`config.mk`:
```
export PLATFORM = asap7
export DESIGN_NAME = i2c_cmd_sequencer
export DESIGN_NICKNAME = d
export VERILOG_FILES = /design/src/rtl/i2c_cmd_sequencer.sv
export SDC_FILE = /design/constraint.sdc
export NUM_CORES = 1
export LEC_CHECK = 0
export ABC_AREA = 1
export BUFFER_PORTS_ARGS = -buffer_cell BUFx4_ASAP7_75t_R
export CORE_MARGIN = 1
export CORE_UTILIZATION = 40
export CORNER = BC
export DETAILED_ROUTE_END_ITERATION = 10
export PLACE_DENSITY = 0.68
export SYNTH_ARGS = -nofsm -noshare
export SYNTH_HDL_FRONTEND = slang
export SYNTH_SLANG_ARGS = --single-unit
```
`constraint.sdc`:
```
# times in ps, capacitances in fF
create_clock -name clk -period 210 [get_ports clk]
set_input_delay 10.5 -clock clk [delete_from_list [all_inputs] [get_ports clk]]
set_output_delay 10.5 -clock clk [all_outputs]
set_load 3 [all_outputs]
```
`src/rtl/i2c_cmd_sequencer.sv`:
```
// i2c_cmd_sequencer: buffers byte read/write commands in a small FIFO, issues
// them one at a time to an I2C master and returns each result on a
// valid/ready response port.
// Ports:
//   clk, rst                         clock, asynchronous active-low reset
//   cmd_valid/ready/rw/addr/data     command push interface
//   rsp_valid/ready/data/ack_error/timeout  response interface
//   m_write/m_read/m_addr/m_data_wr  strobes and operands to the master
//   m_data_rd/m_done/m_ack_error     results from the master
//   busy, cmd_count                  sequencer activity, FIFO occupancy
module i2c_cmd_sequencer #(
    parameter int unsigned DEPTH          = 4,
    parameter int unsigned PULSE_CYCLES   = 1000,
    parameter int unsigned TIMEOUT_CYCLES = 200000
) (
    input  logic                     clk,
    input  logic                     rst,
    input  logic                     cmd_valid,
    output logic                     cmd_ready,
    input  logic                     cmd_rw,
    input  logic [6:0]               cmd_addr,
    input  logic [7:0]               cmd_data,
    output logic                     rsp_valid,
    input  logic                     rsp_ready,
    output logic [7:0]               rsp_data,
    output logic                     rsp_ack_error,
    output logic                     rsp_timeout,
    output logic                     m_write,
    output logic                     m_read,
    output logic [6:0]               m_addr,
    output logic [7:0]               m_data_wr,
    input  logic [7:0]               m_data_rd,
    input  logic                     m_done,
    input  logic                     m_ack_error,
    output logic                     busy,
    output logic [$clog2(DEPTH):0]   cmd_count
);

    localparam int unsigned AW = $clog2(DEPTH);
    localparam int unsigned CW = AW + 1;
    localparam int unsigned PW = $clog2(PULSE_CYCLES + 1);
    localparam int unsigned TW = $clog2(TIMEOUT_CYCLES + 1);

    typedef struct packed {
        logic       rw;
        logic [6:0] addr;
        logic [7:0] data;
    } cmd_t;

    typedef enum logic [1:0] {S_IDLE, S_ISSUE, S_WAIT, S_RESP} state_e;

    state_e         state_q, state_d;
    cmd_t           fifo_q [DEPTH];
    cmd_t           cmd_in, head;
    logic [AW-1:0]  wr_ptr_q, rd_ptr_q;
    logic [CW-1:0]  count_q, count_d;
    logic           cmd_ready_q;
    logic           push, pop;
    logic           m_done_q, done_rise;
    logic           rw_q, rw_d;
    logic [6:0]     m_addr_q, m_addr_d;
    logic [7:0]     m_data_wr_q, m_data_wr_d;
    logic           m_write_q, m_write_d, m_read_q, m_read_d;
    logic [PW-1:0]  pulse_cnt_q, pulse_cnt_d;
    logic [TW-1:0]  to_cnt_q, to_cnt_d;
    logic           rsp_valid_q, rsp_valid_d;
    logic [7:0]     rsp_data_q, rsp_data_d;
    logic           rsp_ack_q, rsp_ack_d, rsp_to_q, rsp_to_d;
    logic           busy_q;

    assign cmd_in    = {cmd_rw, cmd_addr, cmd_data};
    assign head      = fifo_q[rd_ptr_q];
    // cmd_ready_q is registered, so a full FIFO never pushes even while popping.
    assign push      = cmd_valid & cmd_ready_q;
    assign done_rise = m_done & ~m_done_q;
    assign count_d   = count_q + CW'(push) - CW'(pop);

    // Next-state and registered-output logic.
    always_comb begin
        state_d     = state_q;
        pop         = 1'b0;
        rw_d        = rw_q;
        m_addr_d    = m_addr_q;
        m_data_wr_d = m_data_wr_q;
        m_write_d   = m_write_q;
        m_read_d    = m_read_q;
        pulse_cnt_d = pulse_cnt_q;
        to_cnt_d    = to_cnt_q;
        rsp_valid_d = rsp_valid_q;
        rsp_data_d  = rsp_data_q;
        rsp_ack_d   = rsp_ack_q;
        rsp_to_d    = rsp_to_q;
        case (state_q)
            S_IDLE: begin
                if (count_q != '0 && !rsp_valid_q) begin
                    pop         = 1'b1;
                    rw_d        = head.rw;
                    m_addr_d    = head.addr;
                    m_data_wr_d = head.data;
                    m_write_d   = ~head.rw;
                    m_read_d    = head.rw;
                    pulse_cnt_d = '0;
                    state_d     = S_ISSUE;
                end
            end
            S_ISSUE: begin
                if (pulse_cnt_q == PW'(PULSE_CYCLES - 1)) begin
                    m_write_d = 1'b0;
                    m_read_d  = 1'b0;
                    to_cnt_d  = '0;
                    state_d   = S_WAIT;
                end else begin
                    pulse_cnt_d = pulse_cnt_q + PW'(1);
                end
            end
            S_WAIT: begin
                if (done_rise) begin
                    rsp_valid_d = 1'b1;
                    rsp_data_d  = rw_q ? m_data_rd : 8'h00;
                    rsp_ack_d   = m_ack_error;
                    rsp_to_d    = 1'b0;
                    state_d     = S_RESP;
                end else if (to_cnt_q == TW'(TIMEOUT_CYCLES - 1)) begin
                    rsp_valid_d = 1'b1;
                    rsp_data_d  = 8'h00;
                    rsp_ack_d   = 1'b0;
                    rsp_to_d    = 1'b1;
                    state_d     = S_RESP;
                end else begin
                    to_cnt_d = to_cnt_q + TW'(1);
                end
            end
            S_RESP: begin
                if (rsp_ready) begin
                    rsp_valid_d = 1'b0;
                    state_d     = S_IDLE;
                end
            end
            default: state_d = S_IDLE;
        endcase
    end

    // FIFO storage; contents are don't-care while count is zero.
    always_ff @(posedge clk) begin
        if (push) fifo_q[wr_ptr_q] <= cmd_in;
    end

    // State and output registers.
    always_ff @(posedge clk or negedge rst) begin
        if (!rst) begin
            state_q     <= S_IDLE;
            wr_ptr_q    <= '0;
            rd_ptr_q    <= '0;
            count_q     <= '0;
            cmd_ready_q <= 1'b0;
            m_done_q    <= 1'b0;
            rw_q        <= 1'b0;
            m_addr_q    <= '0;
            m_data_wr_q <= '0;
            m_write_q   <= 1'b0;
            m_read_q    <= 1'b0;
            pulse_cnt_q <= '0;
            to_cnt_q    <= '0;
            rsp_valid_q <= 1'b0;
            rsp_data_q  <= '0;
            rsp_ack_q   <= 1'b0;
            rsp_to_q    <= 1'b0;
            busy_q      <= 1'b0;
        end else begin
            state_q     <= state_d;
            if (push) wr_ptr_q <= wr_ptr_q + AW'(1);
            if (pop)  rd_ptr_q <= rd_ptr_q + AW'(1);
            count_q     <= count_d;
            cmd_ready_q <= (count_d != CW'(DEPTH));
            m_done_q    <= m_done;
            rw_q        <= rw_d;
            m_addr_q    <= m_addr_d;
            m_data_wr_q <= m_data_wr_d;
            m_write_q   <= m_write_d;
            m_read_q    <= m_read_d;
            pulse_cnt_q <= pulse_cnt_d;
            to_cnt_q    <= to_cnt_d;
            rsp_valid_q <= rsp_valid_d;
            rsp_data_q  <= rsp_data_d;
            rsp_ack_q   <= rsp_ack_d;
            rsp_to_q    <= rsp_to_d;
            busy_q      <= (state_d != S_IDLE);
        end
    end

    assign cmd_ready     = cmd_ready_q;
    assign cmd_count     = count_q;
    assign m_write       = m_write_q;
    assign m_read        = m_read_q;
    assign m_addr        = m_addr_q;
    assign m_data_wr     = m_data_wr_q;
    assign rsp_valid     = rsp_valid_q;
    assign rsp_data      = rsp_data_q;
    assign rsp_ack_error = rsp_ack_q;
    assign rsp_timeout   = rsp_to_q;
    assign busy          = busy_q;

endmodule

```
==> results of run 1 <==
==> final cells by class <==
cell class	instances	area (um^2)	share of cell area, %
inverters	83	3.98	3.15
repair buffers	218	18.9	14.9
clock buffers	20	4.27	3.38
multi-input cells	449	45.2	35.8
well taps	114	3.32	2.63
flip-flops and latches	133	44.8	35.5
clock inverters	12	2.89	2.28
tie cells	69	3.02	2.39
==> cell families after synthesis <==
family,synth area share [%]
other,0.0453
buffers and inverters,6.76
AND/OR/NAND/NOR,23.5
AO/OA/AOI/OAI,21.2
XOR/XNOR,1.83
adder cells (fa/ha/maj),0.211
flip-flops,46.4
==> per-stage QoR <==
| stage | cell area, um^2 | hold slack [ps] | worst slack, ps | instances |
|---|---|---|---|---|
| after CTS | 126 | 3.51 | 2.56 | 1095 |
| after floorplan | 99.6 | -6.40 | -16.3 | 764 |
| after detailed placement | 111 | 17.5 | 1.60 | 959 |
| after global placement | 111 | 17.4 | 4.15 | 959 |
| final | 126 | 3.92 | 6.54 | 1098 |
| after global routing | 126 | 1.08 | -0.201 | 1098 |
==> sequential cells by signal, indices dropped and copies added (netlist names) <==
name	count
cmd_ready	1
to_cnt_q	18
pulse_cnt_q	10
rd_ptr_q	2
wr_ptr_q	2
rw_q	1
rsp_timeout	1
m_done_q	1
m_read	1
m_data_wr	8
rsp_valid	1
m_write	1
state_q	2
busy	1
fifo_q	64
rsp_data	8
rsp_ack_error	1
cmd_count	3
m_addr	7
==> critical path, cell delays in order, from the launching register on <==
cell and delay, ps:
DFFASRHQNx1 47, INVx2 8, OR3x1 26, NOR2x2 9
XOR2x2 27, NOR2x1 11, FAx1 32, BUFx3 19
NAND3x1 8
==> timing repair <==
| item | 4_1_cts | 5_1_grt |
|---|---|---|
| hold buffers | 103 | 0 |
| pin swaps | 1 | 0 |
| endpoints found under the setup margin | 2 | 4 |
| endpoints found under the hold margin | 149 | 0 |
| setup buffers | 1 | 3 |
==> where the power goes <==
| group | internal (mW) | switching, mW |
|---|---|---|
| Sequential | 1.61 | 0.327 |
| Clock | 0.632 | 0.493 |
| Combinational | 1.21 | 1.12 |
==> worst max path at each step <==
stage | start | to | slack (ps) | cells after the start
finish | rsp_valid | cmd_ready | 7 | 8
global route | rsp_valid | cmd_ready | -0.2 | 8
CTS | rsp_valid | busy | 3 | 9
detailed placement | rsp_valid | cmd_ready | 2 | 7
global placement | rsp_valid | cmd_ready | 4 | 7
floorplan | state_q[0] | cmd_ready | -16 | 7
==> cell usage in the layout, fill, tap and decap left out, drive strengths merged <==
master     netlist  final
BUF             30    238
AO21            97     97
NOR2            92     92
INV             83     88
NAND2           79     79
DFFASRHQN       69     69
TIEHI            1     69
DFFHQN          64     64
OA21            36     36
AOI21           34     34
OAI21           23     23
AND2            19     19
AND3            14     14
XOR2            11     11
AO221           11     11
NAND3            9      9
AND4             8      8
CKINVDC          0      7
NOR3             5      5
OR2              4      4
OR3              4      4
AO32             1      1
OR4              1      1
FA               1      1
==> metal layers <==
layer	up-vias	track usage [%]	part of all wire (%)
M1	2739	-	-
M2	3649	17.2	39
M3	269	16.1	52
M4	58	2.31	6.3
M5	0	1.67	2.2
M6	0	0	0
M7	-	0	0
==> impl_metrics.yaml, run 1 <==
outcome:
  status: "completed"
finish:
  n_antenna_cell: 0
  layout-drive-gt1-share_pct: 35.6
  area_growth_pct: 30.8
  fill_cells: 1167
  nNetsFinal: 1002
  final_util_pct: 53.0
sta:
  rsz0062_at_grt: "true"
  drv_slew: 0
  hold_viol: 0
  max_slew.worst_pin.slew_ps: 235
  relSlewSlack_pct: 26.6
  post-route-min-period_ps: 203
  fin_crit_sh_pct: 96.9
  setup_viol: 0
  fmax_mhz: 4910
  finalClockSkew_ps: 5.99
  fin_setup_tns_ps: 0
detailed_routing:
  vias_per_cell: 6.12
  drc: 0
  m4_length_um: 114
  wire_per_inst_um: 1.66
  wl_um: 1820
  wl_m2_um: 720
  drt_iter0_drc: 104
  dr.pass1.iters: 4
  ant_nets: 0
  vias: 6715
  dr_wl_m3_um: 947
power:
  vdd_drop_max_mv: 12.5
  power_mw: 5.39
  leakagePower_nw: 71.4
  power_density_nw_per_um2: 42700
clock_network:
  insertion_delay_ps: 63
  cts_inserted_buffers: 17
  htreeDepth: 4
  clk_pin_slew_ps: 15
  clk_path_buf_depth: 2
  root_buffer: "BUFx4"
  cts_tree: "done"
  cts_sinks: 133
  cts_resized: 0
synthesis:
  synth_largest_area_cell: "DFFASRHQNx1"
  synth_top_area_share_pct: 27.1
  synthesis.area_um2: 96.6
  seq_area_frac_synth_pct: 46.4
  yosysWarnings: 1
  synth_cell_types: 33
  async_reset_ff_share_pct: 51.9
  syn_inst: 696
  synth_ff_type: "DFFASRHQNx1"
  avgSynthCellArea_um2: 0.139
  ys_ff_latch: 133
  yosys-top-cells-count: "97 x AO21x1, 85 x NOR2x1, 73 x NAND2x1, 69 x DFFASRHQNx1, 68 x INVx1"
  synth_area_leaders: "DFFASRHQNx1 27%, DFFHQNx1 19%, AO21x1 8.8%"
  yosysMostFrequentCell: "AO21x1"
setup_path:
  worstPathRequired_ps: 257
  cp.arrival_ps: 250
  endpoint_kind: "flip-flop"
  crit_path_max_fanout: 2
  r2r_slack_ps: 7
  r2r_start: "rsp_valid"
  start_kind: "flip-flop"
  reg2reg_depth: 8
  r2r_end: "cmd_ready"
  worst-setup-path-type: "reg -> reg"
hold_path:
  hold_path_end: "fifo_q[1][8]"
  min-delay-start: "cmd_addr[0]"
  hold_depth: 5
  hp-class: "in -> reg"
global_route:
  overflow: 0
  grt_max_degree: 70
  grt_first_pass_wirelength_um: 3050
  grt_usage_pct: 7.65
  first_global_vias: 6558
die:
  num_io_pins: 63
  rows: 57
  die_w_um: 17.5
  die_h_um: 17.5
  die_area_um2: 308
  core_um2: 239
  start_util_pct: 40.5
job:
  max_cap_violations: 0
place:
  portBuffers: 62
  gp_congestion: 0.540
  dp_hpwl_um: 1210
No activity file was read; power rests on OpenSTA's default activity.
==> inputs of run 2 (changes only) <==
Settings changed: PLACE_DENSITY 0.68 to 0.63, SLEW_MARGIN set to 20.
==> run 2 against run 1 <==
Core utilization decreased by 0.45 points; clock-buffer cell count stayed put; combinational power about the same; largest power group unchanged.
==> impl_metrics.yaml, run 2 (synthesized netlist as in run 1, its figures left out) <==
detailed_routing:
  wire_per_inst_um: 1.68
  m4_length_um: 97
  vias_per_cell: 6.07
  wl_um: 1850
  dr_wl_m3_um: 931
  vias: 6673
  drt_iter0_drc: 124
  drc: 0
  dr.pass1.iters: 4
  wl_m2_um: 771
  ant_nets: 0
finish:
  multiInputGateArea_um2: 45.3
  final_cell_mix: "104 x BUFx2, 97 x AO21x1, 85 x NOR2x1, 74 x NAND2x1"
  design_area_um2: 125
  area_growth_pct: 29.7
  layout_commonest_cell: "BUFx2"
  largest_register: "fifo_q"
  reg_top3: "fifo_q: 64 flops, to_cnt_q: 18 flops, pulse_cnt_q: 10 flops"
  nNetsFinal: 1004
  layout-drive-gt1-share_pct: 35.5
  fill_cells: 1260
  register_area_um2: 44.8
  n_antenna_cell: 0
  largest_register_ff_count: 64
clock_network:
  htreeDepth: 4
  insertion_delay_ps: 64
  cts_sinks: 133
  clk_path_buf_depth: 2
  root_buffer: "BUFx4"
  cts_inserted_buffers: 17
  cts_resized: 0
  clk_pin_slew_ps: 14
  cts_tree: "done"
setup_path:
  reg2reg_depth: 10
  critPathBufInv: 2
  start_kind: "flip-flop"
  cp.depth: 10
  crit_start: "to_cnt_q[7]"
  r2r_slack_ps: 7
  crit_path_max_fanout: 5
  worst-setup-path-type: "reg -> reg"
  critPathTopFamily: "simple AND/OR/NAND/NOR gates"
  timing.critical_path.mode_cell: "NAND2x1"
  r2r_start: "to_cnt_q[7]"
  cp.arrival_ps: 249
  r2r_end: "busy"
  worstPathCellList: "AND2x2, NAND2x1, NOR2x1, NAND2x1, NOR2x1, NAND2x1, NAND2x1, INVx2, BUFx3, NAND3x1"
  worstPathRequired_ps: 256
  cpMaxStageDelayCell: "DFFASRHQNx1"
  endpoint_kind: "flip-flop"
  max_stage_delay_ps: 52
hold_path:
  hold_depth: 5
  min-delay-start: "rsp_ready"
  hold_path_end: "rsp_valid"
  hp-class: "in -> reg"
place:
  gp_congestion: 0.570
  portBuffers: 62
  place_area_um2: 111
  dp_hpwl_um: 1230
die:
  die_area_um2: 308
  die_w_um: 17.5
  start_util_pct: 40.5
  num_io_pins: 63
  die_h_um: 17.5
  rows: 57
  core_um2: 239
sta:
  drv_slew: 0
  holdWs_ps: 1.28
  post-route-min-period_ps: 203
  max_slew.worst_pin.slew_ps: 108
  hold_viol: 0
  finalClockSkew_ps: 5.20
  setup_viol: 0
  fmax_mhz: 4930
  fin_crit_sh_pct: 96.6
  relSlewSlack_pct: 66.2
global_route:
  first_global_vias: 6393
  grt.m4_usage_pct: 2.22
  grt_first_pass_wirelength_um: 3020
  grt_max_degree: 70
  gr-max-usage-layer: "M2"
  grt_usage_pct: 7.66
  gr-usage-m3_pct: 15.8
  overflow: 0
  m2_usage_pct: 17.4
power:
  vdd_drop_max_mv: 10.7
  power_density_nw_per_um2: 42600
  leakagePower_nw: 71.3
outcome:
  status: "completed"
job:
  max_cap_violations: 0
[run 2: cell count changes in the layout (fill, tap and decap cells not counted), sizes merged]
cell / delta
NAND2: +1
INV: +7
CKINVDC: -6
[run 2: metal layers]
metal  share of wire [%]  vias up
M6                     0        0
M2                    42     3646
M5                   2.5        2
M3                    50      222
M4                   5.3       60
M1                     -     2743
M7                     0        -
[run 2: what timing repair did]
item | 4_1_cts | 5_1_grt
endpoints found under the hold margin | 149 | 21
gates cloned | 0 | 2
hold buffers | 102 | 1
pin swaps | 1 | 4
setup buffers | 1 | 4
endpoints found under the setup margin | 1 | 5
[run 2: worst max-delay path by stage]
| stage | endpoint |
|---|---|
| floorplan | cmd_ready |
| global placement | cmd_ready |
| detailed placement | cmd_ready |
| CTS | busy |
| global route | to_cnt_q[11] |
| finish | busy |
[run 2: metrics by stage]
stage	utilization (%)	setup WS (ps)	power (mW)	TNS, ps	instances
6_report	52.5	7.14	5.34	0	1100
5_1_grt	52.5	-0.0744	5.52	-0.0744	1100
4_1_cts	52.1	4.20	5.34	0	1091
3_5_place_dp	46.5	0.703	4.16	0	956
3_3_place_gp	46.5	5.14	4.15	0	956
2_1_floorplan	-	-16.3	3.70	-33.7	764
[run 2: layout make-up]
cell class / instances / area share, %
timing repair buffer: 218 / 15.3
clock inverter: 12 / 1.07
tap: 114 / 2.65
tie: 69 / 2.41
timing repair inverter: 1 / 0.0349
sequential: 133 / 35.8
multi-input combinational: 450 / 36.2
clock buffer: 20 / 3.44
inverter: 83 / 3.18
[run 2: tightest hold or removal path: stages]
cell	delay, ps
BUFx2	10
BUFx4	16
BUFx2	13
AND3x1	18
AOI21x1	6
[run 2: report_power, final]
group	switching [mW]	internal (mW)	leakage [nW]
combinational	1.12	1.21	49.0
sequential	0.331	1.61	17.3
clock	0.448	0.622	5.03
==> inputs of run 3 (changes only) <==
Settings changed: CORE_ASPECT_RATIO set to 0.6, PLACE_DENSITY 0.63 to 0.72.
==> run 3 against run 2 <==
Clock skew is 1.5 ps lower; sequential cell count stayed put; register-to-register slack worse by 3 ps.
==> impl_metrics.yaml, run 3 (synthesized netlist as in run 1, its figures left out) <==
power:
  p_sw_mw: 1.87
  vdd_drop_max_mv: 12.0
  switching_share_pct: 34.2
  leakagePower_nw: 72.2
  p_clk_share_pct: 21.4
  intPower_mw: 3.59
  p_seq_share_pct: 35.5
  power_mw: 5.46
  power_density_nw_per_um2: 43600
  p_comb_share_pct: 43.1
setup_path:
  worstPathCellList: "INVx3, OR3x1, NOR2x2, XOR2x2, NOR2x1, FAx1, XOR2x2, NAND3x1"
  crit_path_max_fanout: 2
  worstPathRequired_ps: 257
  worst-setup-path-type: "reg -> reg"
  timing.critical_path.mode_cell: "XOR2x2"
  max_stage_delay_ps: 48
  r2r_slack_ps: 4
  endpoint_kind: "flip-flop"
  start_kind: "flip-flop"
  cp.arrival_ps: 253
  cpMaxStageDelayCell: "DFFASRHQNx1"
job:
  max_cap_violations: 0
finish:
  fill_cells: 1191
  n_antenna_cell: 0
  layout_commonest_cell: "BUFx2"
  largest_register_ff_count: 64
  final_cell_mix: "108 x BUFx2, 97 x AO21x1, 85 x NOR2x1, 73 x NAND2x1"
  largest_register: "fifo_q"
  nNetsFinal: 1006
  layout-drive-gt1-share_pct: 35.8
  area_growth_pct: 29.7
  reg_top3: "fifo_q: 64 flops, to_cnt_q: 18 flops, pulse_cnt_q: 10 flops"
clock_network:
  cts_inserted_buffers: 17
  cts_resized: 0
  insertion_delay_ps: 63
  root_buffer: "BUFx4"
  cts_sinks: 133
  clk_pin_slew_ps: 11
  clk_path_buf_depth: 2
  htreeDepth: 4
  cts_tree: "done"
hold_path:
  hp-class: "in -> reg"
die:
  num_io_pins: 63
  die_area_um2: 310
  rows: 44
  die_h_um: 14.0
  die_w_um: 22.1
  start_util_pct: 40.6
  core_um2: 238
detailed_routing:
  dr.pass1.iters: 4
  vias: 6902
  wire_per_inst_um: 1.76
  wl_um: 1890
  ant_nets: 0
  drc: 0
  vias_per_cell: 6.41
  drt_iter0_drc: 118
sta:
  fin_crit_sh_pct: 98.0
  holdWs_ps: 3.02
  finalClockSkew_ps: 3.71
  max_slew.worst_pin.slew_ps: 80.9
  fmax_mhz: 4860
  post-route-min-period_ps: 206
  drv_slew: 0
  hold_viol: 0
  setup_viol: 0
  relSlewSlack_pct: 74.7
  rsz0062_at_grt: "true"
global_route:
  overflow: 0
  grt_first_pass_wirelength_um: 3120
  first_global_vias: 6566
  grt_max_degree: 70
  grt_usage_pct: 7.87
outcome:
  status: "completed"
place:
  dp_hpwl_um: 1260
  gp_congestion: 0.554
  portBuffers: 62
## run 3: cell type report
type | instances | area [um^2] | area share [%]
timing repair buffer | 222 | 19.7 | 15.7
tie | 69 | 3.02 | 2.41
inverter | 83 | 3.98 | 3.18
tap | 88 | 2.57 | 2.05
clock buffer | 28 | 5.67 | 4.53
clock inverter | 4 | 0.321 | 0.256
multi-input combinational | 449 | 45.2 | 36.1
sequential | 133 | 44.8 | 35.8
## run 3: power by group through the flow
stage          sequential [mW]  clock, mW  combinational (mW)
5_1_grt                   1.96       1.21                2.47
2_1_floorplan             1.97          0                1.73
3_5_place_dp              1.96          0                2.21
6_report                  1.94       1.17                2.35
3_3_place_gp              1.96          0                2.20
4_1_cts                   1.94       1.17                2.33
## run 3: stage by stage
| stage | TNS, ps | util [%] | cells | setup WS [ps] | area [um^2] |
|---|---|---|---|---|---|
| final | 0 | 52.6 | 1076 | 4.26 | 125 |
| after CTS | 0 | 52.2 | 1069 | 2.96 | 124 |
| after global routing | -3.82 | 52.6 | 1076 | -3.03 | 125 |
| after detailed placement | -1.15 | 46.5 | 934 | -1.15 | 111 |
| after global placement | -0.131 | 46.5 | 934 | -0.131 | 111 |
| after floorplan | -33.7 | - | 764 | -16.3 | 99.6 |
## run 3: worst paths after layout
kind,start,endpoint,cells after the start
min,m_data_rd[0],rsp_data[0],6
min in group asynchronous,rst,cmd_ready,5
max reg2reg,state_q[0],cmd_ready,8
min reg2reg,m_data_wr[2],m_data_wr[2],1
max in group asynchronous,rst,to_cnt_q[6],7
max,state_q[0],cmd_ready,8
## run 3: metal layers
metal	up-vias	GRT usage [%]	wire length (um)	share of wire, %
M1	2746	-	-	-
M2	3766	19.9	830	44
M3	331	14.0	836	44
M4	59	2.56	172	9.1
M5	0	2.19	51	2.7
M6	0	0	0	0
M7	-	0	0	0
## run 3: critical path, delay by kind of cell, from the launching register on
family / cells / cell delay, ps
buf+inv: 1 / 7
simple gates: 4 / 62
fa+ha+maj: 1 / 19
flops: 1 / 48
xor+xnor: 2 / 54
## run 3: timing repair
| action | 4_1_cts | 5_1_grt |
|---|---|---|
| hold buffers | 102 | 2 |
| setup buffers | 1 | 3 |
| endpoints found under the setup margin | 2 | 5 |
| hold endpoints to repair | 149 | 17 |
| pin swaps | 1 | 0 |
